File: config.mk
export PLATFORM = ihp-sg13g2
export DESIGN_NAME = prog_mem
export DESIGN_NICKNAME = d
export VERILOG_FILES = /design/src/rtl/prog_mem.sv
export SDC_FILE = /design/constraint.sdc
export NUM_CORES = 1
export LEC_CHECK = 0
export ABC_AREA = 1
export BUFFER_PORTS_ARGS = -buffer_cell sg13g2_buf_2
export CAP_MARGIN = 10
export CORE_UTILIZATION = 63
export CTS_CLUSTER_DIAMETER = 150
export DETAILED_ROUTE_END_ITERATION = 12
export GPL_TIMING_DRIVEN = 1
export HOLD_SLACK_MARGIN = 0.08
export MAX_ROUTING_LAYER = Metal4
export PLACE_DENSITY = 0.89
export SETUP_SLACK_MARGIN = 0.3
export SYNTH_ARGS = -nofsm -noshare
export SYNTH_HDL_FRONTEND = slang
export SYNTH_SLANG_ARGS = --single-unit
File: constraint.sdc
create_clock -name clk -period 1.97 [get_ports clk]
set_clock_uncertainty 0.1 [all_clocks]
set_input_delay 0.2955 -clock clk [delete_from_list [all_inputs] [get_ports clk]]
set_output_delay 0.2955 -clock clk [all_outputs]
set_load 0.05 [all_outputs]
File: src/rtl/prog_mem.sv
// prog_mem: loadable program memory for the fetch stage.
// One-cycle registered fetch port with out-of-range detection, plus a
// streaming loader that rewrites the array and pads the tail with FILL_WORD.
module prog_mem #(
  parameter int unsigned            WIDTH     = 16,
  parameter int unsigned            DEPTH     = 64,
  parameter int unsigned            ADDR_W    = 8,
  parameter logic [WIDTH-1:0]       FILL_WORD = 16'hBF00
) (
  input  logic              clk,
  input  logic              rst_n,
  input  logic              fetch_en,
  input  logic [ADDR_W-1:0] pc,
  output logic [WIDTH-1:0]  instr,
  output logic              instr_valid,
  output logic              oob,
  input  logic              load_start,
  input  logic              load_valid,
  input  logic              load_last,
  input  logic [WIDTH-1:0]  load_data,
  output logic              load_ready,
  output logic              load_done,
  output logic [ADDR_W:0]   load_count,
  output logic              busy
);

  localparam int unsigned IDX_W = (DEPTH > 1) ? $clog2(DEPTH) : 1;
  localparam logic [IDX_W-1:0] LAST_IDX = IDX_W'(DEPTH - 1);

  typedef enum logic [1:0] {RUN, LOAD, PAD, DONE} state_t;

  state_t           state;
  logic [IDX_W-1:0] wp;
  logic             wr_en;
  logic [WIDTH-1:0] wr_data;
  logic             in_range;

  // Storage is not touched by reset; it powers up holding the fill word.
  logic [WIDTH-1:0] mem [DEPTH] = '{default: FILL_WORD};

  // Write port: loader handshakes in LOAD, fill word every cycle in PAD.
  always_comb begin
    wr_en   = 1'b0;
    wr_data = FILL_WORD;
    if (state == LOAD && load_valid) begin
      wr_en   = 1'b1;
      wr_data = load_data;
    end else if (state == PAD) begin
      wr_en   = 1'b1;
    end
  end

  // Array write; no reset so contents survive rst_n.
  always_ff @(posedge clk) begin
    if (wr_en) mem[wp] <= wr_data;
  end

  // Loader FSM with registered status outputs.
  always_ff @(posedge clk or negedge rst_n) begin
    if (!rst_n) begin
      state      <= RUN;
      wp         <= '0;
      load_count <= '0;
      load_ready <= 1'b0;
      load_done  <= 1'b0;
      busy       <= 1'b0;
    end else begin
      load_done <= 1'b0;
      unique case (state)
        RUN: begin
          if (load_start) begin
            state      <= LOAD;
            wp         <= '0;
            load_count <= '0;
            load_ready <= 1'b1;
            busy       <= 1'b1;
          end
        end
        LOAD: begin
          if (load_valid) begin
            wp         <= wp + 1'b1;
            load_count <= load_count + 1'b1;
            // Final slot wins over load_last: nothing left to pad.
            if (wp == LAST_IDX) begin
              state      <= DONE;
              load_ready <= 1'b0;
              load_done  <= 1'b1;
            end else if (load_last) begin
              state      <= PAD;
              load_ready <= 1'b0;
            end
          end
        end
        PAD: begin
          wp <= wp + 1'b1;
          if (wp == LAST_IDX) begin
            state     <= DONE;
            load_done <= 1'b1;
          end
        end
        DONE: begin
          state <= RUN;
          busy  <= 1'b0;
        end
      endcase
    end
  end

  assign in_range = (32'(pc) < 32'(DEPTH));

  // Fetch port: accepted only in RUN, one-cycle registered result.
  always_ff @(posedge clk or negedge rst_n) begin
    if (!rst_n) begin
      instr       <= FILL_WORD;
      instr_valid <= 1'b0;
      oob         <= 1'b0;
    end else if (fetch_en && state == RUN) begin
      instr_valid <= 1'b1;
      if (in_range) begin
        instr <= mem[pc[IDX_W-1:0]];
        oob   <= 1'b0;
      end else begin
        instr <= FILL_WORD;
        oob   <= 1'b1;
      end
    end else begin
      instr_valid <= 1'b0;
      oob         <= 1'b0;
    end
  end

endmodule
**Word level (Yosys, flattened, before mapping)**

Memories as Yosys holds them, arrays and structs flattened.
Cells that the tools add are included.

- RAM bits: 1024
- Register bits: 38
- Memory bits (read-only): 0
- Memories kept: 1
- Latch bits: 0
- Output and inout bits: 30
- Input bits: 30
- Word-level logic and storage cells: 62

Memories:

| memory | words | bits a word | rd ports | clocked after Yosys merged registers in | wr ports | RTL line | text |
|---|---|---|---|---|---|---|---|
| mem | 64 | 16 | 1 | 0 | 1 | 39 | `logic [WIDTH-1:0] mem [DEPTH] = '{default: FILL_WORD};` |

- Shift operators: 0
- Multipliers: 0
- Equal/unequal tests: 8
- $lt $le $gt $ge: 1
- Mux-type cells: 30
- Divide/modulo/power cells: 0
- Add/subtract/negate cells: 2
- Bitwise operators: 0
- Reductions and logical operators: 11

Operator list:

| kind | number |
|---|---|
| $mux 16 | 2 |
| $mux 9 | 2 |
| $pmux 6 s3 | 1 |
| $pmux 9 s2 | 1 |
| $mux 1 | 13 |
| $mux 6 | 2 |
| $mux 2 | 5 |
| $add 9x1->9 const B | 1 |
| $lt 8x7->1 const B | 1 |
| $pmux 2 s4 | 1 |
| $reduce_and 4->1 | 2 |
| $add 6x1->6 const B | 1 |
| $eq 6x6->1 const B | 1 |
| $pmux 1 s2 | 3 |
| $reduce_and 3->1 | 2 |
| $eq 2x2->1 const B | 2 |
| $ne 2x2->1 const B | 2 |
| $reduce_bool 2->1 | 2 |
| $ne 3x2->1 const B | 1 |
| $reduce_bool 3->1 | 1 |
| $eq 2x1->1 const B | 1 |
| $logic_and 1x1->1 | 2 |
| $logic_not 2->1 | 1 |
| $ne 2x1->1 const B | 1 |
| $reduce_and 2->1 | 1 |

**Depth between registers and ports, before layout**

Gate-level depths: netlist (run 1).

- Depth in word-level cells: 5
- Mapped depth: 16
- Gate-level depth less buffers: 12

**Worst setup path before layout (run 1)**

No wires, ideal clock.

- Kind: register to register
- Start point: register state[0]
- End point: memory mem[2][15]
- Stages on the path, launching flop included: 16
- Clock period less this slack: 1427 ps
- Setup slack: 543 ps
- Data required time: 1742 ps
- Library setup time: 128 ps
- Arrival time: 1199 ps
- Buffers on the path: 6
- Path through: dfrbpq_1 -> buf_16 -> inv_8 -> nor2_2 -> inv_4 -> nor2_2 -> buf_8 -> nor2_2 -> buf_8 -> nor2_2 -> and2_2 -> buf_8 -> nand2_2 -> buf_8 -> buf_16 -> o21ai_1

- Longest elaborated chain between the ends: 5
- Elaborated cells between the ends (all ways): 8
- Those cells by class: eq/ne: 2; mux: 5; reduce/logical: 1

Ends and longest elaborated chain:

| item | RTL line | text |
|---|---|---|
| start, declared | 32 | `state_t state;` |
| start signal, assigned | 61 | `state <= RUN;` |
| start signal, assigned | 72 | `state <= LOAD;` |
| start signal, assigned | 85 | `state <= DONE;` |
| $eq 2x2->1 / $eq 2x1->1 (equally long branches) | 48, 45 |  |
| $mux 1 / $logic_and 1x1->1 (equally long branches) | 48, 45 |  |
| $mux 1 | 45 | `if (state == LOAD && load_valid) begin` |
| $mux 1 | 55 | `if (wr_en) mem[wp] <= wr_data;` |
| $mux 1 (not written as such) | 55 |  |
| end, declared | 39 |  |

Parallel ways exist; a longest one is shown, timed or not.

**Final worst setup path (run 1)**

- Start point: input pc[2]
- End point: register instr[3]

- Longest elaborated chain between the ends: 2
- Elaborated cells between the ends (all ways): 3
- Those cells by class: order compare: 1; mux: 1; memory: 1

Ends and longest elaborated chain:

| item | RTL line | text |
|---|---|---|
| start, declared | 13 | `input logic [ADDR_W-1:0] pc,` |
| $mem_v2 64x16 / $lt 8x7->1 (equally long branches) | - |  |
| $mux 16 * | 119 | `if (in_range) begin` |
| end signal, assigned | 120 | `instr <= mem[pc[IDX_W-1:0]];` |
| end, declared | 14 | `output logic [WIDTH-1:0] instr,` |

Every way passes the cells marked *; elsewhere a longest branch is shown, timed or not.
A chain may end at the register's enable or synchronous reset.

==> results by group, run 1 <==
Place
  – PortBufs: 59
  – DP HPWL: 175000 µm
  – GPL Wtd Cong: 0.656
  – Placed insts: 7708

Global routing
  – GRT Util Overall: 22.8%
  – Grt total ovfl: 0
  – Vias in the first global route: 48779
  – Pin count of the biggest net entering global routing: 17
  – Initial antenna violation count: 1
  – First-pass GRT wire length: 376000 µm

Floorplanning
  – Initial core utilization: 63.5%
  – Die Span Y: 438 µm
  – Core Rows: 106
  – Die Width: 438 µm
  – Ports: 60
  – Tapcells: 0
  – Std-Cell Core Area: 161000 µm²
  – DIE AREA: 192000 µm²

Clock network
  – Worst-Skew Late Latency: 420 ps
  – Clock tree buffer depth: 4
  – CTS buffer count: 182
  – H-Tree Depth: 5
  – Clock Tree Root: buf_16
  – Clk slew on worst S/H paths: 30 ps
  – Clk sink count: 1062
  – TritonCTS clock tree: built

STA
  – Max-fanout violation count: 1
  – TNS Setup: 0 ps
  – RSZ-0062 raised after global routing: yes
  – Fmax: 577 MHz
  – Final Setup Violations: 0
  – Final hold viol count: 0
  – Slew headroom: 85.8%
  – Worst-margin pin slew: 356 ps
  – Final Slew Violations: 0
  – Tcrit/Tclk final: 88.0%
  – Worst hold slack: 137 ps
  – Min cycle time layout: 1730 ps

Synth
  – Ys Warns: 1
  – Syn Area/Cell: 16.5 µm²
  – Yosys reg bits: 1062
  – Mapped cell area: 102000 µm²
  – Register area share after synthesis: 50.8%
  – Yosys top cell by area: dfrbpq_1
  – Largest cells by area after synthesis: dfrbpq_1 51%, nand2_1 9.8%, o21ai_1 9.7%, nand3_1 5.9%, buf_16 4.3%
  – Synth top area share: 50.8%
  – Gate Count Post-Synth: 6226
  – Count of cell types in the netlist: 28

Pwr
  – Pleak: 3660 nW
  – Tot Pwr: 65.0 mW
  – Combinational share of power: 13.2%
  – Net Sw Frac: 22.0%
  – Net switching power: 14.3 mW
  – Part of the power in the clock network: 32.3%
  – Power per cell area: 545 nW/µm²
  – Worst vdd ir: 0.0183 V
  – Flop pwr share: 54.5%
  – Pint: 50.8 mW

Detailed routing
  – Detailed-route wire length: 271000 µm
  – Vias per cell: 6.76
  – Metal3 WL: 108000 µm
  – DRT Pass-1 Iters: 6
  – Post-route ant nets: 0
  – Via count: 54199
  – DRC errors left: 0
  – Metal4 wire len: 44200 µm
  – Metal2 WL: 119000 µm
  – Wire length per cell: 33.9 µm
  – First DRT Iteration DRCs: 6819

Run status
  – Failing checks: max-fanout violations
  – Status: finished with violations

Setup path
  – Crit Path Class: in -> reg
  – Setup crit end kind: flip-flop
  – Worst EP required: 2160 ps
  – Critical Path Fanout Max: 8
  – Crit start category: input pin
  – Arrival time worst endpoint: 1930 ps

Cells and area
  – Antenna cells: 0
  – Layout Cells excl Fill: 8013
  – Most common cell after layout, fill and taps aside: nand2_1
  – Post-layout util: 74.0%
  – Share of post-route cells with drive strength above 1: 15.1%
  – Final Net Count: 8039
  – Most frequent cells in the layout: 1376 x nand2_1, 1093 x o21ai_1, 1058 x dfrbpq_1
  – Layout area overhead: 16.5%

Run
  – Max_cap viols: 0

Worst hold path
  – Worst Hold Class: in -> reg
-- routing by layer --
metal,global-route usage (%),up-vias,part of all wire [%]
Metal3,24.3,5340,40
Metal4,2.72,0,16
Metal1,-,23711,-
Metal5,-,-,0
Metal2,41.1,25148,44
-- flip-flops by register name, summed over array words and instances, names as in the netlist, 2 cells and up --
signal / cells
mem: 1024
instr: 16
load_count: 9
wp: 6
state: 2
-- cell families after synthesis --
logic type / count (synthesis) / synth area share (%)
other: 1 / 0.00708
DFF: 1062 / 50.8
and+or+nand+nor: 3057 / 25.4
buffers and inverters: 842 / 12.7
AOI/OAI and AO/OA: 1264 / 11.2
-- metrics by stage --
| step | cell area (µm²) | worst slack (ps) |
|---|---|---|
| after global placement | 109000 | -194 |
| after global routing | 119000 | 147 |
| after floorplan | 110000 | 543 |
| after detailed placement | 109000 | -401 |
| after CTS | 118000 | 288 |
| final | 119000 | 236 |
-- Yosys cell counts --
master,number
and2_1,4
nand3_1,671
nor3_1,25
tiehi,1
nor2b_1,9
nand2b_1,326
nor2_2,10
nor2_1,154
dfrbpq_1,1062
and2_2,4
nand2_1,1379
a21o_1,1
nand3b_1,71
buf_2,149
buf_1,68
buf_16,97
a21oi_1,170
and3_1,1
inv_1,203
inv_2,7
inv_4,2
buf_4,208
nand2_2,397
nor3_2,3
nand4_1,3
buf_8,107
inv_8,1
o21ai_1,1093
-- worst paths after layout --
check,endpoint,start,cells after the start,slack [ps]
worst max-delay path,instr[3]$_DFFE_PN0P_,pc[2],16,240
worst min-delay path,mem[62][14]$_DFFE_PP_,load_data[14],4,140
worst max register to register,mem[28][5]$_DFFE_PP_,state[0]$_DFFE_PN0P_,12,250
worst min register to register,mem[45][0]$_DFFE_PP_,mem[45][0]$_DFFE_PP_,2,190
max in group asynchronous,load_count[1]$_DFFE_PN0P_,rst_n,3,1120
min in group asynchronous,instr[14]$_DFFE_PN0P_,rst_n,1,150
-- what timing repair did --
action	CTS	global route
gates resized for setup	36	163
setup buffers	46	63
endpoints found under the hold margin	14	0
hold buffers	8	0
pin swaps	9	15
endpoints found under the setup margin	966	692
-- power groups by stage --
stage	registers, mW	logic [mW]	clock network, mW
6_report	35.4	8.61	21.0
4_1_cts	35.3	7.93	20.6
5_1_grt	35.6	9.19	21.6
2_1_floorplan	35.1	5.34	0
3_5_place_dp	35.4	7.54	0
3_3_place_gp	35.3	7.19	0
-- area by class of cell --
class                   instances  area (µm²)
inverters                     213        1210
clock inverters                 1        7.26
flip-flops and latches       1062       52000
fillers                      5898       42000
clock buffers                 187        8480
tie cells                    1024        7430
repair buffers               1205       12800
multi-input cells            4321       37500
-- worst max-delay path, stage by stage --
cell and delay [ps]:
buf_8 80, inv_2 70, buf_8 110, buf_8 100
buf_2 140, nor2_1 60, nor3_1 90, nand2b_1 100
nand3_1 150, buf_4 130, nand3_1 80, nand3_1 210
buf_4 140, nand2_1 50, nand2_1 80, nand2_1 50
(Power assumes the default switching activity.)
==> run 2: changes to the inputs <==
--- a/config.mk
+++ b/config.mk
@@ -8,6 +8,8 @@
 export ABC_AREA = 1
 export BUFFER_PORTS_ARGS = -buffer_cell sg13g2_buf_2
 export CAP_MARGIN = 10
+export CORE_ASPECT_RATIO = 0.8
+export CORE_MARGIN = 17
 export CORE_UTILIZATION = 63
 export CTS_CLUSTER_DIAMETER = 150
 export DETAILED_ROUTE_END_ITERATION = 12
==> run 2 against run 1 <==
Compared with the run above:
- the run ends with max-fanout violations, negative setup slack unresolved
- die area decreased by 0.37%
- non-clock buffer count increased by 123
- power increased by 2.5%
- combinational power increased by 14%
- wire length increased by 19%
- global-route usage increased by 2.7 points
- setup slack got worse by 260 ps
- sequential share of layout area decreased by 1.5 points
- first-iteration DRC count increased by 41%
- critical path type unchanged
==> results by group, run 2 (same netlist as run 1, synthesis figures left out) <==
Run status
  – Status: finished with violations
  – Failing checks: max-fanout violations, negative setup slack

Cells and area
  – Antenna cells: 0 (unchanged)
  – Final Net Count: 8162 (+1.5%)
  – Post-layout util: 77.3% (+3.3 points)
  – Share of post-route cells with drive strength above 1: 17.4% (+2.3 points)
  – Layout fillers: 5233 (-11%)
  – Layout area overhead: 20.6%
  – Top reg by flops: mem
  – Max reg flops: 1024 (unchanged)
  – Area of the multi-input gates: 37700 µm² (+0.49%)
  – Most frequent cells in the layout: 1336 x nand2_1, 1093 x o21ai_1, 1058 x dfrbpq_1
  – Most common cell after layout, fill and taps aside: nand2_1
  – Combined flip-flop and latch cell area: 52000 µm² (unchanged)
  – Biggest registers after layout: mem x1024, instr x16, load_count x9

Pwr
  – Pleak: 3460 nW (-5.5%)
  – Power per cell area: 539 nW/µm² (-1.0%)
  – Tot Pwr: 66.6 mW (+2.5%)
  – Flop pwr share: 53.3% (-1.2 points)
  – Combinational share of power: 14.7% (+1.5 points)
  – Net Sw Frac: 23.2% (+1.2 points)
  – Net switching power: 15.5 mW (+8.3%)
  – Part of the power in the clock network: 32.0% (-0.3 points)
  – Worst vdd ir: 0.0157 V (-14%)
  – Pint: 51.2 mW (+0.82%)

Global routing
  – GRT Util Overall: 25.5% (+2.7 points)
  – First-pass GRT wire length: 413000 µm (+10%)
  – Vias in the first global route: 51921 (+6.4%)
  – Grt total ovfl: 0 (unchanged)
  – Pin count of the biggest net entering global routing: 17 (unchanged)
  – Initial antenna violation count: 1 (unchanged)

Setup path
  – Crit path largest cell delay: 360 ps (+150 ps)
  – Setup crit start: pc[2]
  – Crit start category: input pin
  – Arrival time worst endpoint: 2190 ps (+260 ps)
  – Delay-heaviest family, CP: simple AND/OR/NAND/NOR gates
  – Worst r2r src: state[0]$_DFFE_PN0P_
  – Crit-path cells: buf_8, buf_16, buf_8, buf_2, buf_1, a21oi_1, nand2_1, nand3_1, nand3_1, nand3_1, nand3_1, nand2_1, nand2_1, nand2_1
  – Critical path's slowest cell: nand3_1
  – Setup crit end kind: flip-flop
  – Crit Path Class: in -> reg
  – Critical Path Fanout Max: 8 (unchanged)
  – Crit path buffers/inverters: 5 (-2)
  – Worst EP required: 2160 ps (about the same)

Place
  – DP HPWL: 174000 µm (-0.59%)
  – Dpl ws: -362 ps (+38.5 ps)
  – GPL Wtd Cong: 0.633 (-3.4%)
  – PortBufs: 59 (unchanged)

Floorplanning
  – Tapcells: 0 (unchanged)
  – Ports: 60 (unchanged)
  – DIE AREA: 191000 µm² (-0.37%)
  – Core Rows: 94 (-11%)
  – Initial core utilization: 64.1% (+0.55 points)
  – Std-Cell Core Area: 160000 µm² (-0.86%)
  – Die Span Y: 395 µm (-9.9%)
  – Die Width: 485 µm (+11%)

Clock network
  – Worst-Skew Late Latency: 420 ps (about the same)
  – Clk sink count: 1062 (unchanged)
  – Clk slew on worst S/H paths: 30 ps (about the same)
  – H-Tree Depth: 5 (unchanged)
  – TritonCTS clock tree: built
  – Clock tree buffer depth: 4 (unchanged)
  – Clock Tree Root: buf_16
  – CTS buffer count: 182 (unchanged)

STA
  – Tcrit/Tclk final: 101% (+13 points)
  – Fmax: 501 MHz (-13%)
  – Slew headroom: 84.2% (-1.6 points)
  – Final Setup Violations: 2 (+2)
  – Final hold viol count: 0 (unchanged)
  – Min cycle time layout: 2000 ps (+262 ps)
  – RSZ-0062 raised after global routing: yes
  – TNS Setup: -26.3 ps (-26.3 ps)
  – Max-fanout violation count: 1 (unchanged)
  – Final Slew Violations: 0 (unchanged)
  – Worst setup margin: -25.9 ps (-262 ps)
  – Worst-margin pin slew: 397 ps (+40.9 ps)
  – Worst hold slack: 144 ps (+6.73 ps)

Detailed routing
  – Post-route ant nets: 0 (unchanged)
  – First DRT Iteration DRCs: 9609 (+41%)
  – Wire length per cell: 39.6 µm (+17%)
  – Via count: 59501 (+9.8%)
  – Detailed-route wire length: 322000 µm (+19%)
  – Vias per cell: 7.31 (+8.1%)
  – DRT Pass-1 Iters: 5 (-1)
  – DRC errors left: 0 (unchanged)

Run
  – Max_cap viols: 0 (unchanged)

Worst hold path
  – Worst Hold Class: in -> reg
  – Hold_sp: load_data[10]
-- run 2: layer usage --
layer / wire length [µm] / up-vias / share of wire [%] / GRT usage, %
Metal1: - / 23955 / - / -
Metal2: 130000 / 27607 / 40 / 43.9
Metal3: 127000 / 7939 / 39 / 26.9
Metal4: 65100 / 0 / 20 / 5.34
Metal5: 0 / - / 0 / -
-- run 2: power groups by stage --
stage               combinational [mW]  sequential (mW)  clock (mW)
floorplan                         5.34             35.1           0
global placement                  7.18             35.2           0
detailed placement                7.55             35.3           0
CTS                               8.33             35.2        20.6
global route                      10.2             35.6        21.8
finish                            9.80             35.5        21.3
-- run 2: final timing paths --
kind | end | slack [ps] | cells after the start
max in group asynchronous | load_count[4]$_DFFE_PN0P_ | 830 | 4
min in group asynchronous | instr[0]$_DFFE_PN0P_ | 470 | 2
worst min-delay path | mem[9][10]$_DFFE_PP_ | 140 | 4
worst max register to register | mem[31][11]$_DFFE_PP_ | 30 | 14
worst max-delay path | instr[7]$_DFFE_PN0P_ | -30 | 14
worst min register to register | mem[42][5]$_DFFE_PP_ | 190 | 2
-- run 2: worst min-delay path: cells and delay by family --
family	cells	cell delay, ps
buffers and inverters	2	150
AND/OR/NAND/NOR	1	40
AO/OA/AOI/OAI	1	90
-- run 2: timing repair --
| item | CTS | global route |
|---|---|---|
| gates resized for setup | 333 | 295 |
| hold endpoints to repair | 6 | 0 |
| pin swaps | 34 | 70 |
| setup buffers | 114 | 97 |
| setup endpoints to repair | 1027 | 1012 |
| hold buffers | 6 | 0 |
-- run 2: area by class of cell --
type / instances / area share [%]
clock inverter: 1 / 0.00587
inverter: 213 / 0.980
clock buffer: 187 / 6.86
sequential: 1062 / 42.1
tie: 1024 / 6.01
multi-input combinational: 4321 / 30.5
timing repair buffer: 1328 / 13.6
-- run 2: metrics by stage --
stage | area [µm²] | cells
floorplan | 110000 | 7249
global placement | 109000 | 7723
detailed placement | 109000 | 7731
global route | 124000 | 8136
finish | 124000 | 8136
CTS | 121000 | 8039
